File: src/rtl/alu_result_queue.sv
// alu_result_queue: buffers ALU results with their destination tag, NZP flags
// and a divide-by-zero marker in a small circular FIFO that drains to
// register-file writeback over a valid/ready handshake.
module alu_result_queue #(
  parameter int DATA_BITS = 8,
  parameter int TAG_BITS  = 4,
  parameter int DEPTH     = 4
) (
  input  logic                     clk,
  input  logic                     reset,
  input  logic                     in_valid,
  output logic                     in_ready,
  input  logic [1:0]               in_op,
  input  logic [DATA_BITS-1:0]     in_rt,
  input  logic [DATA_BITS-1:0]     in_result,
  input  logic [TAG_BITS-1:0]      in_rd,
  output logic                     out_valid,
  input  logic                     out_ready,
  output logic [DATA_BITS-1:0]     out_result,
  output logic [TAG_BITS-1:0]      out_rd,
  output logic [2:0]               out_nzp,
  output logic                     out_dz,
  output logic [$clog2(DEPTH):0]   count,
  output logic [7:0]               dz_count
);

  localparam int PW = $clog2(DEPTH);
  localparam int CW = PW + 1;
  localparam logic [1:0] OP_DIV = 2'b11;

  logic [DATA_BITS-1:0] mem_result [DEPTH];
  logic [TAG_BITS-1:0]  mem_rd     [DEPTH];
  logic [2:0]           mem_nzp    [DEPTH];
  logic                 mem_dz     [DEPTH];

  logic [PW-1:0] wr_ptr;
  logic [PW-1:0] rd_ptr;

  logic                 push;
  logic                 pop;
  logic                 in_dz;
  logic [DATA_BITS-1:0] in_value;
  logic [2:0]           in_nzp;

  // Handshake and flag derivation for the incoming result.
  always_comb begin
    in_ready  = (count != CW'(DEPTH));
    out_valid = (count != '0);
    push      = in_valid & in_ready;
    pop       = out_valid & out_ready;
    in_dz     = (in_op == OP_DIV) && (in_rt == '0);
    in_value  = in_dz ? {DATA_BITS{1'b1}} : in_result;
    in_nzp[1] = (in_value == '0);
    in_nzp[2] = in_value[DATA_BITS-1];
    in_nzp[0] = ~in_nzp[2] & ~in_nzp[1];
  end

  // Show-ahead head entry; values are meaningless while out_valid is low.
  always_comb begin
    out_result = mem_result[rd_ptr];
    out_rd     = mem_rd[rd_ptr];
    out_nzp    = mem_nzp[rd_ptr];
    out_dz     = mem_dz[rd_ptr];
  end

  // Storage is written on push only and deliberately not cleared by reset.
  always_ff @(posedge clk) begin
    if (push) begin
      mem_result[wr_ptr] <= in_value;
      mem_rd[wr_ptr]     <= in_rd;
      mem_nzp[wr_ptr]    <= in_nzp;
      mem_dz[wr_ptr]     <= in_dz;
    end
  end

  // Pointers, occupancy and the saturating divide-by-zero counter.
  always_ff @(posedge clk) begin
    if (!reset) begin
      wr_ptr   <= '0;
      rd_ptr   <= '0;
      count    <= '0;
      dz_count <= '0;
    end else begin
      if (push) wr_ptr <= wr_ptr + PW'(1);
      if (pop)  rd_ptr <= rd_ptr + PW'(1);
      if (push && !pop)      count <= count + CW'(1);
      else if (pop && !push) count <= count - CW'(1);
      if (push && in_dz && (dz_count != 8'hFF)) dz_count <= dz_count + 8'd1;
    end
  end

endmodule
File: config.mk
export PLATFORM = ihp-sg13g2
export DESIGN_NAME = alu_result_queue
export DESIGN_NICKNAME = d
export VERILOG_FILES = /design/src/rtl/alu_result_queue.sv
export SDC_FILE = /design/constraint.sdc
export NUM_CORES = 1
export LEC_CHECK = 0
export BUFFER_PORTS_ARGS = -buffer_cell sg13g2_buf_4
export CORE_MARGIN = 20
export CORE_UTILIZATION = 57
export DETAILED_ROUTE_END_ITERATION = 10
export GPL_ROUTABILITY_DRIVEN = 0
export PLACE_DENSITY = 0.84
export SLEW_MARGIN = 20
export SYNTH_ARGS = -nofsm -noshare
export SYNTH_HDL_FRONTEND = slang
export SYNTH_SLANG_ARGS = --single-unit
File: constraint.sdc
create_clock -name clk -period 1.5 [get_ports clk]
set_input_delay 0.075 -clock clk [delete_from_list [all_inputs] [get_ports clk]]
set_output_delay 0.075 -clock clk [all_outputs]
set_load 0.02 [all_outputs]
# Yosys cells after proc, flatten, opt, wreduce, memory -nomap -nowiden
# Memory sizes are Yosys's and may differ from the RTL's. A register that Yosys moved wholly into a read port is not among the register bits.
# Cells that the tools add are included.
# classes
n_mux,13
reduce_logical,11
eq_ne,3
n_bitwise,5
add_sub_neg,5
# ops
op,count
logical NOT 8 bit,2
2-to-1 mux 2 bit,8
adder 8 x 1 -> 8 bit (second input constant),1
2-to-1 mux 8 bit,1
!= test 8 bit (second input constant),1
2-to-1 mux 3 bit,2
logical AND 1 bit,5
adder 2 x 1 -> 2 bit (second input constant),2
adder 3 x 1 -> 3 bit (second input constant),1
bitwise AND 1 bit,3
!= test 3 bit (second input constant),1
nonzero test 3 bit,1
subtractor 3 x 1 -> 3 bit (second input constant),1
equality test 2 bit (second input constant),1
logical NOT 1 bit,2
2-to-1 mux 1 bit,2
inverter 1 bit,2
nonzero test 2 bit,1
# word_totals
n_memories,4
ramBits,64
out_inout_bits,29
register_bits,15
wordCells,45
in_bits,26
# mem_list
name,words,width,read_ports,rd_clocked_by_memory_dff,write_ports,line,text
mem_result,4,8,1,1,1,31,logic [DATA_BITS-1:0] mem_result [DEPTH];
mem_rd,4,4,1,1,1,32,logic [TAG_BITS-1:0] mem_rd [DEPTH];
mem_nzp,4,3,1,1,1,33,logic [2:0] mem_nzp [DEPTH];
mem_dz,4,1,1,1,1,34,logic mem_dz [DEPTH];

# Logic depth before layout (Yosys ltp)
# Gate-level depths: netlist of the first run.
# depth
ltp_word,6
depth_mapped,6
mapped_depth_nobuf,4

# Worst setup path after synthesis of the first run
# Ideal clock, no wire load.
# synth_timing
kind,register to register
startpoint,register dz_count[1]
endpoint,register dz_count[5]
t_arrival_ps,1045
setup_slack_ps,333
setup_ps,122
t_required_ps,1378
period_less_slack_ps,1167
path_stages_with_launch,5
path_buffers,0
cell_sequence,dfrbpq_1 nand4_1 or2_2 nor4_1 mux2_1
# synth_via
elab_chain_cells,2
word_cells_on_any_way,3
classes_between,add/sub (1); eq/ne (1); reduce/logical (1)
# synth_lines
element,line,text
start: declaration,24,output logic [7:0] dz_count
start signal: assignment,88,if (push && in_dz && (dz_count != 8'hFF)) dz_count <= dz_count + 8'd1;
branches (longest 2 deep; another with adder 8 x 1 -> 8 bit),n/a,
# Several ways; the timed one is not identified.
# A chain may end at the register's enable or synchronous reset.

==> results.md, run 1 <==
* Finished Core Util at 74.81%
* WP data required at 1.42 ns
* Vias post-DR at 2497
* Rows at 28
* # clock sinks at 77
* Setup slack, reg-to-reg at 0.19 ns
* Crit path time final at 1.370 ns
* Max_slew headroom at 86.80%
* Core area at 0.01143 sq mm
* DRC at 0
* Antenna Cells at 0
* 1st-iter DRT viols at 103
* Synth top area cells: dfrbpq_1 56%, mux2_1 18%, mux4_1 8.5%, nor2_1 1.8%, nand2b_1 1.5%
* Final Hold Fails at 0
* Final nets at 462
* Worst-Skew Late Latency at 0.33 ns
* Input/output buffers at 54
* Cell Chain, Critical Path: buf_2, mux4_1, buf_4
* Io pins at 55
* Total gr overflow at 0
* CTS H-Tree Depth at 4
* Die width at 148.6 um
* Setup crit end kind: output pin
* P per Cell Area at 652.9 mW/mm^2
* Fill count at 476
* Fmax at 729.9 MHz
* DR vias/cell at 5.714
* Initial core utilization at 58.83%
* Final Slew Violations at 0
* Leakage at 241.4 nW
* Drt first pass iters at 4
* Number of global-route vias before repair at 2685
* Hpwl dp at 9089 um
* Slew of the pin with the lowest slew margin at 0.3309 ns
* Max-fanout violation count at 1
* Synthesis Warnings at 1
* Crit start category: flip-flop
* WL final at 11440 um
* Layout area overhead at 27.17%
* Initial antenna violation count at 0
* Syn Area/Cell at 24.10 sq um
* Yosys reg bits at 77
* Status: finished with violations
* Hold Path Class: in2reg
* CP max FO at 6
* Largest area contributor in the netlist: dfrbpq_1
* Buf/Inv on CP at 2
* Root Driver: buf_4
* Max Cap Viol at 0
* Tcrit/Tclk final at 91.34%
* First-pass GRT wire length at 17830 um
* Metal4 wire length at 85 um
* Largest net degree at the start of global routing at 17
* Clock transition at path regs at 0.03 ns
* Number of buffers created by CTS at 17
* Synthesized cell area at 0.006724 sq mm
* Layout cell share with drive strength beyond 1 at 19.22%
* Worst vdd ir at 0.008463 V
* Post-Syn Instances at 279
* Metal3 wire len at 5014 um
* Die Y at 148.6 um
* Reg2Reg Capture Point: mem_nzp[2][2]
* Worst Setup Slack, final at 0.1299 ns
* Unique masters post-synth at 34
* Worst clock skew at 0.003520 ns
* Avg WL per Cell at 26.18 um
* RSZ-0062 raised after global routing: no
* Crit Path Category: reg2out
* Crit path capture: out_nzp[0]
* Top cells by count, synth: 77 x dfrbpq_1, 66 x mux2_1, 17 x nor2_1
* ANT nets after route at 0
* PostCTS Resize Cnt at 0
* Slowest cell on crit path: dfrbpq_1
* Main flop type after synthesis: dfrbpq_1
* WP depth at 3
* Well Taps at 0
* Hold Buf Count CTS at 4
* Routed length on Metal2 at 6340 um
* Failing checks: fanout limit
* Pre-CTS setup slack at 0.1966 ns
* Top-count cell post-synth: dfrbpq_1
* Setup TNS Final at 0 ns
* Post-CTS setup buffer count at 0
* CTS tree: done
* Area share of the largest cell type after synthesis at 56.10%
* Worst path arrival time at 1.30 ns
* FF+latch area at 0.003772 sq mm
* Multi-input gate area at 0.002731 sq mm
* Number of cells on the worst reg-to-reg path at 5
* Dpl cell area at 0.008061 sq mm
* CP max stage delay at 0.36 ns
* Total track usage at 7.425%
* Finished Cell Area at 0.008551 sq mm
* Top delay family on crit path: flip-flops
* Sequential element share of the synthesized area at 56.10%
* Hold Path Cell Cnt at 3
* Clock tree buffer depth at 2
* Final setup vio count at 0
* DIE AREA at 0.02208 sq mm
* RR Startpoint: count[1]
power by group:
group	total [mW]	switching, mW	internal (mW)
clock network	1.33	0.520	0.809
registers	3.50	0.164	3.34
logic	0.751	0.274	0.477
registers in the layout, indices dropped and copies added, names as in the netlist, named ones only:
name and flops:
count 3, dz_count 8, mem_dz 4, mem_nzp 12
mem_rd 16, mem_result 28, rd_ptr 2, wr_ptr 2
stage by stage:
stage / hold WS (ns) / power (mW) / cells
finish: 0.04304 / 5.583 / 437
global route: 0.02888 / 5.772 / 437
CTS: 0.005367 / 5.616 / 436
detailed placement: 0.2835 / 4.280 / 412
global placement: 0.2828 / 4.247 / 412
floorplan: 0.2041 / 3.982 / 355
layer usage:
layer   global-route usage (%)  vias to the layer above  part of all wire, %
Metal1                       -                     1338                    -
Metal5                       0                        -                    0
Metal2                   19.32                     1131                   55
Metal4                       0                        0                 0.74
Metal3                   11.37                       28                   44
cells in the final DEF (no fill, tap or decap), types with 6 or more instances in the layout:
cell,instances
a21oi_1,7
buf_1,11
buf_2,7
buf_4,55
buf_8,17
dfrbpq_1,77
inv_1,12
mux2_1,66
mux4_1,15
nand2_1,6
nand2b_1,11
nor2_1,17
nor3_1,6
nor4_1,9
tiehi,77
cells by family (layout without fill, tap and decap cells):
group,count (synthesis),count (layout),synth area share [%]
buffers and inverters,25,107,3.184
AOI/OAI and AO/OA,13,13,2.077
other,1,77,0.1079
muxes,81,81,26.31
and+or+nand+nor,79,79,11.58
xor gates and xnor gates,3,3,0.6476
DFF,77,77,56.10
worst register-to-register path: cells and delay by family, from the launching register on:
family / cells / stage delay (ns)
and+or+nand+nor: 2 / 0.42
buffers and inverters: 1 / 0.22
muxes: 1 / 0.15
DFF: 1 / 0.24
AOI/OAI and AO/OA: 1 / 0.16
cell type report:
cell class | instances | share of cell area (%)
Timing Repair Buffer | 78 | 12.07
Clock inverter | 3 | 0.1910
Inverter | 9 | 0.5729
Tie cell | 77 | 6.535
Clock buffer | 17 | 4.583
Sequential cell | 77 | 44.11
Multi-Input combinational cell | 176 | 31.93
how the worst min path moves through the flow:
| stage | startpoint | end | slack (ns) |
|---|---|---|---|
| floorplan | in_rd[0] | mem_rd[3][0] | 0.20 |
| global route | in_valid | dz_count[6] | 0.03 |
| finish | in_valid | dz_count[6] | 0.04 |
| detailed placement | in_rd[3] | mem_rd[0][3] | 0.28 |
| CTS | reset | dz_count[5] | 0.005 |
| global placement | in_rd[3] | mem_rd[2][3] | 0.28 |
(Power assumes the default switching activity.)
==> run 2, diff against run 1 <==
--- a/config.mk
+++ b/config.mk
@@ -11,6 +11,7 @@
 export DETAILED_ROUTE_END_ITERATION = 10
 export GPL_ROUTABILITY_DRIVEN = 0
 export PLACE_DENSITY = 0.84
+export RECOVER_POWER = 50
 export SLEW_MARGIN = 20
 export SYNTH_ARGS = -nofsm -noshare
 export SYNTH_HDL_FRONTEND = slang
==> constraint.sdc (replaced) <==
create_clock -name clk -period 1.5 [get_ports clk]
set_input_delay 0.075 -clock clk [delete_from_list [all_inputs] [get_ports clk]]
set_output_delay 0.075 -clock clk [all_outputs]
set_load 0.05 [all_outputs]
==> run 2 against run 1 <==
Effect of this change:
- the run still ends with fanout limit unresolved
- combinational power rose by 13%
- first-iteration DRC count fell by 2.9%
- core utilization fell by 1.2 points
- critical path depth did not move
- clock-buffer cell count did not move
- power rose by 1.7%
- hold slack got worse by 0.0015 ns
- via count rose by 0.80%
- setup slack got worse by 0.018 ns
- clock power barely moved
- sequential cell count did not move
- sequential share of layout area rose by 0.69 points
- critical endpoint unchanged
- largest power group unchanged
==> results.md, run 2 (synthesized netlist as in run 1, its figures left out) <==
* DRC at 0 (unchanged)
* Die width at 148.6 um (unchanged)
* CTS tree: done (unchanged)
* Setup TNS Final at 0 ns (unchanged)
* Drt first pass iters at 4 (unchanged)
* Hold Path Class: in2reg (unchanged)
* Clock tree buffer depth at 2 (unchanged)
* Number of cells on the worst reg-to-reg path at 5 (unchanged)
* Crit start category: flip-flop (unchanged)
* Max reg flops at 28 (unchanged)
* Vias post-DR at 2517 (was 2497)
* Number of buffers created by CTS at 17 (unchanged)
* Fill count at 489 (was 476)
* WL final at 11490 um (was 11440 um)
* Biggest regs: mem_result (28), mem_rd (16), mem_nzp (12) (unchanged)
* Worst clock skew at 0.003484 ns (was 0.003520 ns)
* Final setup vio count at 0 (unchanged)
* Slew of the pin with the lowest slew margin at 0.3401 ns (was 0.3309 ns)
* Finished Cell Area at 0.008419 sq mm (was 0.008551 sq mm)
* 1st-iter DRT viols at 100 (was 103)
* Fmax at 720.4 MHz (was 729.9 MHz)
* Hold Slack at 0.04152 ns (was 0.04304 ns)
* Total track usage at 7.425% (unchanged)
* Register bank with the most flops: mem_result (unchanged)
* CP max stage delay at 0.36 ns (about the same)
* # clock sinks at 77 (unchanged)
* Hpwl dp at 9089 um (unchanged)
* CTS H-Tree Depth at 4 (unchanged)
* Leakage at 244.3 nW (was 241.4 nW)
* Tcrit/Tclk final at 92.54% (was 91.34%)
* Max_slew headroom at 86.44% (was 86.80%)
* Slowest cell on crit path: dfrbpq_1 (unchanged)
* ANT nets after route at 0 (unchanged)
* Layout area overhead at 25.20% (was 27.17%)
* Antenna Cells at 0 (unchanged)
* Setup crit end kind: output pin (unchanged)
* WP data required at 1.42 ns (about the same)
* Placed Cells at 412 (unchanged)
* DR vias/cell at 5.760 (was 5.714)
* Failing checks: fanout limit (unchanged)
* Max Cap Viol at 0 (unchanged)
* RSZ-0062 raised after global routing: no (unchanged)
* Worst path arrival time at 1.31 ns (was 1.30 ns)
* Largest net degree at the start of global routing at 17 (unchanged)
* Total gr overflow at 0 (unchanged)
* Root Driver: buf_4 (unchanged)
* Dpl cell area at 0.008061 sq mm (unchanged)
* Hold Path Cell Cnt at 3 (unchanged)
* Final nets at 462 (unchanged)
* Cell Chain, Critical Path: buf_2, mux4_1, buf_4 (unchanged)
* Input/output buffers at 54 (unchanged)
* Final Non-Filler Cells at 437 (unchanged)
* Commonest cells after routing, fill and taps aside: 77 x dfrbpq_1, 77 x tiehi, 66 x mux2_1, 37 x buf_4, 30 x buf_1 (was 77 x dfrbpq_1, 77 x tiehi, 66 x mux2_1, 55 x buf_4)
* Clock transition at path regs at 0.03 ns (about the same)
* Io pins at 55 (unchanged)
* DIE AREA at 0.02208 sq mm (unchanged)
* Initial antenna violation count at 0 (unchanged)
* PostCTS Resize Cnt at 0 (unchanged)
* Worst-Skew Late Latency at 0.33 ns (about the same)
* Crit path time final at 1.388 ns (was 1.370 ns)
* Avg WL per Cell at 26.29 um (was 26.18 um)
* P per Cell Area at 674.3 mW/mm^2 (was 652.9 mW/mm^2)
* Final Slew Violations at 0 (unchanged)
* Rows at 28 (unchanged)
* Initial core utilization at 58.83% (unchanged)
* Crit Path Category: reg2out (unchanged)
* Status: finished with violations (unchanged)
* Well Taps at 0 (unchanged)
* Number of global-route vias before repair at 2685 (unchanged)
* CP max FO at 6 (unchanged)
* Core area at 0.01143 sq mm (unchanged)
* First-pass GRT wire length at 17830 um (unchanged)
* Layout cell share with drive strength beyond 1 at 14.87% (was 19.22%)
* Die Y at 148.6 um (unchanged)
* Worst vdd ir at 0.008463 V (about the same)
* Final Hold Fails at 0 (unchanged)
* Max-fanout violation count at 1 (unchanged)
-- run 2: cell types whose count changed in the layout (fill, tap and decap cells not counted) --
cell	before	now
buf_2	7	6
buf_1	11	30
buf_4	55	37
-- run 2: path summary, 6_finish.rpt --
kind / start / endpoint / slack (ns)
worst max-delay path: flip-flop / out_nzp[0] / 0.11
worst min-delay path: in_valid / dz_count[6] / 0.04
worst max register to register: count[1] / mem_nzp[2][2] / 0.18
worst min register to register: mem_result[0][4] / mem_result[0][4] / 0.32
-- run 2: metal layers --
layer / track usage [%] / wire (um) / vias up / part of all wire (%)
Metal5: 0 / 0 / - / 0
Metal4: 0 / 120 / 0 / 1.0
Metal3: 11.37 / 5076 / 37 / 44
Metal2: 19.32 / 6290 / 1144 / 55
Metal1: - / - / 1336 / -
-- run 2: repair_timing --
item / in CTS / in global routing
setup buffers: 0 / 0
hold endpoints to repair: 16 / 1
hold buffers: 4 / 1
endpoints found under the setup margin: 0 / 0
-- run 2: per-stage QoR --
stage | power [mW] | worst slack (ns) | utilization [%]
after detailed placement | 4.394 | 0.1966 | 70.52
after CTS | 5.730 | 0.09659 | 74.67
after floorplan | 4.099 | 0.2057 | -
after global routing | 5.866 | 0.03672 | 73.65
final | 5.677 | 0.1120 | 73.65
after global placement | 4.361 | 0.2385 | 70.52
-- run 2: worst max-delay path, delay by kind of cell (launching register included) --
family	cells	cell delay (ns)
flip-flops	1	0.36
multiplexers	1	0.28
buffers and inverters	2	0.35
-- run 2: where the power goes --
group          switching, mW  total [mW]  internal (mW)
registers              0.164        3.50           3.34
logic                  0.384       0.845          0.461
clock network          0.519        1.33          0.809
total                   1.07        5.68           4.61
-- run 2: layout make-up --
type / instances / area [sq um] / share of cell area [%]
Tie cell: 77 / 558.8 / 6.638
Clock buffer: 17 / 391.9 / 4.655
Multi-Input combinational cell: 176 / 2731 / 32.44
Inverter: 9 / 48.99 / 0.5819
Timing Repair Buffer: 78 / 899.9 / 10.69
Sequential cell: 77 / 3772 / 44.81
Clock inverter: 3 / 16.33 / 0.1940
==> run 3, diff against run 2 <==
--- a/config.mk
+++ b/config.mk
@@ -10,7 +10,7 @@
 export CORE_UTILIZATION = 57
 export DETAILED_ROUTE_END_ITERATION = 10
 export GPL_ROUTABILITY_DRIVEN = 0
-export PLACE_DENSITY = 0.84
+export PLACE_DENSITY = 0.92
 export RECOVER_POWER = 50
 export SLEW_MARGIN = 20
 export SYNTH_ARGS = -nofsm -noshare
==> run 3 against run 2 <==
Effect of this change:
- the flow still finishes with violations (fanout limit)
- clock-buffer cell count stayed put
- combinational power is 0.9% higher
- critical path depth stayed put
- register-to-register slack worse by 0.04 ns
- final area hardly changed
- wire length is 1.2% lower
- critical endpoint is now out_dz
==> results.md, run 3 (synthesized netlist as in run 1, its figures left out) <==
* Number of global-route vias before repair at 2743 (was 2685)
* RSZ-0062 raised after global routing: no (unchanged)
* Vias post-DR at 2562 (was 2517)
* Antenna Cells at 0 (unchanged)
* CP max stage delay at 0.30 ns (was 0.36 ns)
* Number of cells on the worst reg-to-reg path at 5 (unchanged)
* Crit Path Category: reg2out (unchanged)
* Finished Cell Area at 0.008413 sq mm (was 0.008419 sq mm)
* Max reg flops at 28 (unchanged)
* Max_slew headroom at 86.68% (was 86.44%)
* Clock transition at path regs at 0.03 ns (about the same)
* Die width at 148.6 um (unchanged)
* Avg WL per Cell at 25.85 um (was 26.29 um)
* Final setup vio count at 0 (unchanged)
* Sequential share of power at 61.6% (was 61.7%)
* Well Taps at 0 (unchanged)
* ANT nets after route at 0 (unchanged)
* Die Y at 148.6 um (unchanged)
* Crit path time final at 1.379 ns (was 1.388 ns)
* Crit start category: flip-flop (unchanged)
* Setup crit end kind: output pin (unchanged)
* Hold Buf Count CTS at 4 (unchanged)
* Total track usage at 7.416% (was 7.425%)
* Worst-Skew Late Latency at 0.33 ns (about the same)
* Max Cap Viol at 0 (unchanged)
* 1st-iter DRT viols at 130 (was 100)
* Reg2Reg Capture Point: mem_nzp[3][1] (was mem_nzp[2][2])
* CTS tree: done (unchanged)
* Total gr overflow at 0 (unchanged)
* WL final at 11350 um (was 11490 um)
* # clock sinks at 77 (unchanged)
* Max-fanout violation count at 1 (unchanged)
* DIE AREA at 0.02208 sq mm (unchanged)
* Commonest cells after routing, fill and taps aside: 77 x dfrbpq_1, 77 x tiehi, 66 x mux2_1, 40 x buf_4, 37 x buf_1 (was 77 x dfrbpq_1, 77 x tiehi, 66 x mux2_1, 37 x buf_4, 30 x buf_1)
* CP max FO at 5 (was 6)
* Slowest cell on crit path: dfrbpq_1 (unchanged)
* PostCTS Resize Cnt at 0 (unchanged)
* Input/output buffers at 54 (unchanged)
* Hold EP: dz_count[3] (was dz_count[6])
* Final nets at 464 (was 462)
* Initial antenna violation count at 0 (unchanged)
* Total power at 5.680 mW (was 5.677 mW)
* Worst hold start: reset (was in_valid)
* Cell Chain, Critical Path: buf_1, mux4_1, buf_4 (was buf_2, mux4_1, buf_4)
* Hold Path Class: in2reg (unchanged)
* DR vias/cell at 5.836 (was 5.760)
* Fmax at 725.2 MHz (was 720.4 MHz)
* Biggest regs: mem_result (28), mem_rd (16), mem_nzp (12) (unchanged)
* Io pins at 55 (unchanged)
* Layout area overhead at 25.12% (was 25.20%)
* Worst clock skew at 0.003084 ns (was 0.003484 ns)
* Worst vdd ir at 0.01105 V (was 0.008463 V)
* Psw at 1.069 mW (was 1.067 mW)
* Post-CTS setup buffer count at 0 (unchanged)
* Number of buffers created by CTS at 17 (unchanged)
* Initial core utilization at 58.83% (unchanged)
* P per Cell Area at 675.1 mW/mm^2 (was 674.3 mW/mm^2)
* Slew of the pin with the lowest slew margin at 0.3339 ns (was 0.3401 ns)
* Final Slew Violations at 0 (unchanged)
* Core area at 0.01143 sq mm (unchanged)
* Layout cell share with drive strength beyond 1 at 13.67% (was 14.87%)
* Status: finished with violations (unchanged)
* Register bank with the most flops: mem_result (unchanged)
* WP data required at 1.42 ns (about the same)
* Largest net degree at the start of global routing at 17 (unchanged)
* Setup slack, reg-to-reg at 0.14 ns (was 0.18 ns)
* RR Startpoint: count[1] (unchanged)
* DRC at 0 (unchanged)
* Drt first pass iters at 4 (unchanged)
* Worst path arrival time at 1.30 ns (was 1.31 ns)
* Leakage at 244.9 nW (was 244.3 nW)
* Internal power at 4.611 mW (was 4.610 mW)
* Hpwl dp at 8983 um (was 9089 um)
* Clock tree buffer depth at 2 (unchanged)
* Setup TNS Final at 0 ns (unchanged)
* Power share of the clock group at 23.4% (about the same)
* First-pass GRT wire length at 17940 um (was 17830 um)
* Combinational cell fraction of total power at 15.0% (was 14.9%)
* Failing checks: fanout limit (unchanged)
* Final Hold Fails at 0 (unchanged)
* Root Driver: buf_4 (unchanged)
* Rows at 28 (unchanged)
* Switching Fraction at 18.81% (was 18.79%)
* Finished Core Util at 73.60% (was 73.65%)
* Hold Path Cell Cnt at 3 (unchanged)
* CTS H-Tree Depth at 4 (unchanged)
* Tcrit/Tclk final at 91.92% (was 92.54%)
* Dpl cell area at 0.008061 sq mm (unchanged)
==> run 3: layout make-up <==
| cell class | count | area [sq um] |
|---|---|---|
| tie cells | 77 | 558.8 |
| repair buffers | 80 | 899.9 |
| clock buffers | 17 | 391.9 |
| multi-input cells | 176 | 2725 |
| fillers | 492 | 3017 |
| inverters | 9 | 48.99 |
| clock inverters | 3 | 16.33 |
| flip-flops and latches | 77 | 3772 |
==> run 3: layer usage <==
layer   wire length (um)  up-vias  GRT usage (%)
Metal1                 -     1335              -
Metal2              5858     1172          18.62
Metal3              5200       55          11.83
Metal4               288        0        0.04255
Metal5                 0        -              0
==> run 3: worst max-delay path by stage <==
stage	start	endpoint	slack, ns
after floorplan	dz_count[1]	dz_count[5]	0.21
after global placement	count[1]	mem_nzp[3][1]	0.32
after detailed placement	dz_count[1]	dz_count[5]	0.21
after CTS	flip-flop	out_dz	0.10
after global routing	flip-flop	out_result[4]	0.04
final	flip-flop	out_dz	0.12
==> run 3: metrics by stage <==
stage	std cells	setup WS, ns	hold slack (ns)
final	439	0.1211	0.02272
after global routing	439	0.04082	0.006690
after CTS	439	0.1016	0.01017
after detailed placement	415	0.2103	0.2828
after global placement	415	0.3212	0.2819
after floorplan	355	0.2057	0.2041
==> run 3: power by group through the flow <==
stage	Combinational (mW)	Sequential [mW]	Clock (mW)
after floorplan	0.636	3.46	0
after global placement	0.841	3.51	0
after detailed placement	0.860	3.53	0
after CTS	0.872	3.50	1.35
after global routing	0.907	3.53	1.43
final	0.853	3.50	1.33
==> run 3: worst max-delay path, delay by kind of cell, from the launching register on <==
| family | cells | cell delay (ns) |
|---|---|---|
| flops | 1 | 0.30 |
| mux | 1 | 0.30 |
| buf+inv | 2 | 0.38 |
